`src/rtl/uart.sv`:
```
// Transmit-only 8N1 UART serializer with an internal bit-rate counter.
// Bit timing restarts at frame acceptance, so every bit is exactly
// BIT_CYCLES clocks wide regardless of when start arrives.
//
// state | meaning
// IDLE  | line high, waiting for start
// START | start bit (tx=0) for BIT_CYCLES clocks
// DATA  | eight data bits, LSB first, BIT_CYCLES clocks each
// STOP  | stop bit (tx=1); tx_done pulses as it completes
module uart #(
  parameter int CLK_FREQ   = 100_000_000,
  parameter int BAUD       = 9600,
  parameter int BIT_CYCLES = CLK_FREQ / BAUD
) (
  input  logic       clk,
  input  logic       reset,
  input  logic       start,
  input  logic [7:0] tx_data,
  output logic       tx,
  output logic       tx_busy,
  output logic       tx_done
);

  localparam int CW = (BIT_CYCLES > 2) ? $clog2(BIT_CYCLES) : 1;
  localparam logic [CW-1:0] LAST_CYC = CW'(BIT_CYCLES - 1);

  typedef enum logic [1:0] {IDLE, START, DATA, STOP} state_t;

  state_t        state;
  logic [CW-1:0] cyc_cnt;
  logic [2:0]    bit_idx;
  logic [7:0]    shreg;
  logic          bit_end;

  // last clock of the current bit period
  assign bit_end = (cyc_cnt == LAST_CYC);

  // frame sequencer; tx is always taken from a register so the line never glitches
  always_ff @(posedge clk or negedge reset) begin
    if (!reset) begin
      state   <= IDLE;
      cyc_cnt <= '0;
      bit_idx <= '0;
      shreg   <= '0;
      tx      <= 1'b1;
      tx_busy <= 1'b0;
      tx_done <= 1'b0;
    end else begin
      tx_done <= 1'b0;
      case (state)
        IDLE: begin
          tx      <= 1'b1;
          tx_busy <= 1'b0;
          if (start) begin
            shreg   <= tx_data;
            cyc_cnt <= '0;
            bit_idx <= '0;
            tx      <= 1'b0;
            tx_busy <= 1'b1;
            state   <= START;
          end
        end
        START: begin
          if (bit_end) begin
            cyc_cnt <= '0;
            bit_idx <= '0;
            tx      <= shreg[0];
            state   <= DATA;
          end else begin
            cyc_cnt <= cyc_cnt + CW'(1);
          end
        end
        DATA: begin
          if (bit_end) begin
            cyc_cnt <= '0;
            if (bit_idx == 3'd7) begin
              tx    <= 1'b1;
              state <= STOP;
            end else begin
              bit_idx <= bit_idx + 3'd1;
              tx      <= shreg[bit_idx + 3'd1];
            end
          end else begin
            cyc_cnt <= cyc_cnt + CW'(1);
          end
        end
        STOP: begin
          if (bit_end) begin
            cyc_cnt <= '0;
            tx_done <= 1'b1;
            tx_busy <= 1'b0;
            state   <= IDLE;
          end else begin
            cyc_cnt <= cyc_cnt + CW'(1);
          end
        end
        default: begin
          tx      <= 1'b1;
          tx_busy <= 1'b0;
          state   <= IDLE;
        end
      endcase
    end
  end

endmodule

```
`config.mk`:
```
export PLATFORM = ihp-sg13g2
export DESIGN_NAME = uart
export DESIGN_NICKNAME = d
export VERILOG_FILES = /design/src/rtl/uart.sv
export SDC_FILE = /design/constraint.sdc
export NUM_CORES = 1
export LEC_CHECK = 0
export BUFFER_PORTS_ARGS = -buffer_cell sg13g2_buf_4
export CORE_MARGIN = 20
export CORE_UTILIZATION = 35
export CTS_CLUSTER_SIZE = 5
export DETAILED_ROUTE_END_ITERATION = 6
export GPL_ROUTABILITY_DRIVEN = 0
export PLACE_DENSITY = 0.59
export SYNTH_ARGS = -nofsm -noshare
export SYNTH_HDL_FRONTEND = slang
export SYNTH_SLANG_ARGS = --single-unit
```
`constraint.sdc`:
```
create_clock -name clk -period 2.73 [get_ports clk]
set_clock_uncertainty 0.05 [all_clocks]
set_input_delay 0.273 -clock clk [delete_from_list [all_inputs] [get_ports clk]]
set_output_delay 0.273 -clock clk [all_outputs]
set_load 0.01 [all_outputs]
```
==> impl_metrics.tcl <==
set metrics [dict create \
    outcome "finished, final reports clean" \
    layout_common_cells "dfrbpq_1 (30), o21ai_1 (27), buf_4 (22)" \
    wire_per_inst_um 24.5 \
    rsz0062_at_grt "no" \
    h-tree-depth 3 \
    initial_core_util 0.363 \
    clk_pin_slew_worst_paths_ps 40 \
    grt_start_max_net_pins 9 \
    post_cts_resized 0 \
    ios 14 \
    stdcell_count 214 \
    drt.antenna.violating_nets 0 \
    drc 0 \
    synth.avg_cell_area_um2 16.7 \
    drtIter0Drc 91 \
    die_x_um 134 \
    ys_ff_latch 30 \
    worst_pin_slew_ps 404 \
    relSlewSlack 0.839 \
    cts_tree "done" \
    r2r_end "cyc_cnt[11]" \
    cp_max_fo 7 \
    fmax_mhz 694 \
    peakVddDrop_v 0.00563 \
    whs_ps 186 \
    period_minus_slack_ps 1440 \
    syn_area_um2 3080 \
    reg2reg_setup_slack_ps 1290 \
    cp-endpoint "cyc_cnt[11]" \
    antenna_cells 0 \
    hpwlAfterDp_um 3890 \
    drv_fanout 0 \
    critPathKind "flip-flop to flip-flop" \
    cts.sinks 30 \
    endpoint_kind "flip-flop" \
    clockBufferDepth 2 \
    rows 24 \
    clockRootBuffer "buf_4" \
    reg2reg_from "cyc_cnt[1]" \
    final_common_cell "dfrbpq_1" \
    grt_overflow 0 \
    crit_arrival_ps 1510 \
    first_pass_iters 4 \
    die_h_um 134 \
    drive_gt1_frac 0.121 \
    grt_pass1_wl_um 8840 \
    gr-usage-all-layers 0.0453 \
    worstPathRequired_ps 2800 \
    clk_latency_ps 230 \
    area_growth_pct 9.89 \
    fin_crit_sh 0.528 \
    yosys_warnings 1 \
    startpoint "cyc_cnt[1]" \
    dieArea_um2 17900 \
    antenna_found_initial 0 \
    hold_viol 0 \
    synth_cells 185 \
    r2r_cells 5 \
    p_leak_nw 332 \
    tns_ps 0 \
    core_area_um2 8490 \
    maxSlewViolCount 0 \
    vias_per_cell 6.67 \
    cts_buffers 9 \
    power.density_nw_per_um2 343 \
    drv_cap 0 \
    nNetsFinal 225 \
    synth_nets 196 \
    cts_hold_buf 0 \
    vias 1427 \
    dp.cells 203 \
    tapCellCount 0 \
    synthFlopType "dfrbpq_1" \
    drt-total-wl_um 5240 \
    finalSetupViolCount 0 \
    synth.distinct_cells 30 \
    postCtsSetupBuffers 0 \
    startpoint_type "flip-flop" \
    portBuffers 13 \
    ys_seq_area_frac 0.477 \
    hp-class "primary input to asynchronous set/reset pin" \
    grt_pass1_vias 1559 \
]
## critical path, stage by stage (launching register included)
cell and delay, ps:
dfrbpq_1 240, nand4_1 210, nor4_2 390, a21oi_2 190, a21o_1 150, a21o_1 110
## Yosys cell counts (all sizes together) (5+ instances only)
master,instances,area (um^2)
nand2b,5,45.4
mux2,10,181
a21oi,12,114
nor2,10,72.6
buf,11,142
nor4,5,76.2
nand3,8,72.6
inv,7,38.1
nor3,6,54.4
o21ai,27,245
nand2,17,127
a21o,6,76.2
nand4,5,54.4
dfrbpq,30,1470
## layout make-up
type | count | area, um^2
inverters | 7 | 38.1
clock inverters | 2 | 10.9
fillers | 534 | 5110
flip-flops and latches | 30 | 1470
clock buffers | 9 | 131
multi-input cells | 137 | 1430
repair buffers | 29 | 305
## worst min path at each step
stage | slack, ps | end
final | 190 | cyc_cnt[13]
after global routing | 170 | shreg[6]
after CTS | 180 | shreg[6]
after detailed placement | 260 | shreg[6]
after global placement | 260 | shreg[5]
after floorplan | 240 | cyc_cnt[3]
## logic make-up after synthesis
| group | share of synthesized area |
|---|---|
| buffers and inverters | 0.0583 |
| DFF | 0.477 |
| and+or+nand+nor | 0.234 |
| muxes | 0.0589 |
| AOI/OAI and AO/OA | 0.158 |
| xor gates and xnor gates | 0.0141 |
## stage by stage
step	power, mW	util	setup slack, ps	instance area (um^2)
final	1.16	0.399	1290	3390
after global routing	1.22	0.399	1200	3390
after CTS	1.17	0.399	1300	3390
after detailed placement	0.940	0.382	1310	3240
after global placement	0.941	0.382	1320	3240
after floorplan	0.880	-	1530	3080
## report_power, final
group	total (mW)	internal [mW]	switching, mW
logic	0.167	0.0887	0.0779
registers	0.766	0.715	0.0506
clock network	0.229	0.122	0.107
## flip-flops by register name, indices dropped and copies added (netlist names)
register  count
bit_idx       3
cyc_cnt      14
shreg         8
state         2
tx            1
tx_busy       1
tx_done       1
## per-layer routing
layer | routed length (um) | vias up | GRT usage
Metal3 | 2450 | 27 | 0.0757
Metal1 | - | 747 | -
Metal2 | 2640 | 653 | 0.106
Metal4 | 161 | 0 | 0.00321
Metal5 | 0 | - | 0
Power figures use the tool's default switching activity.
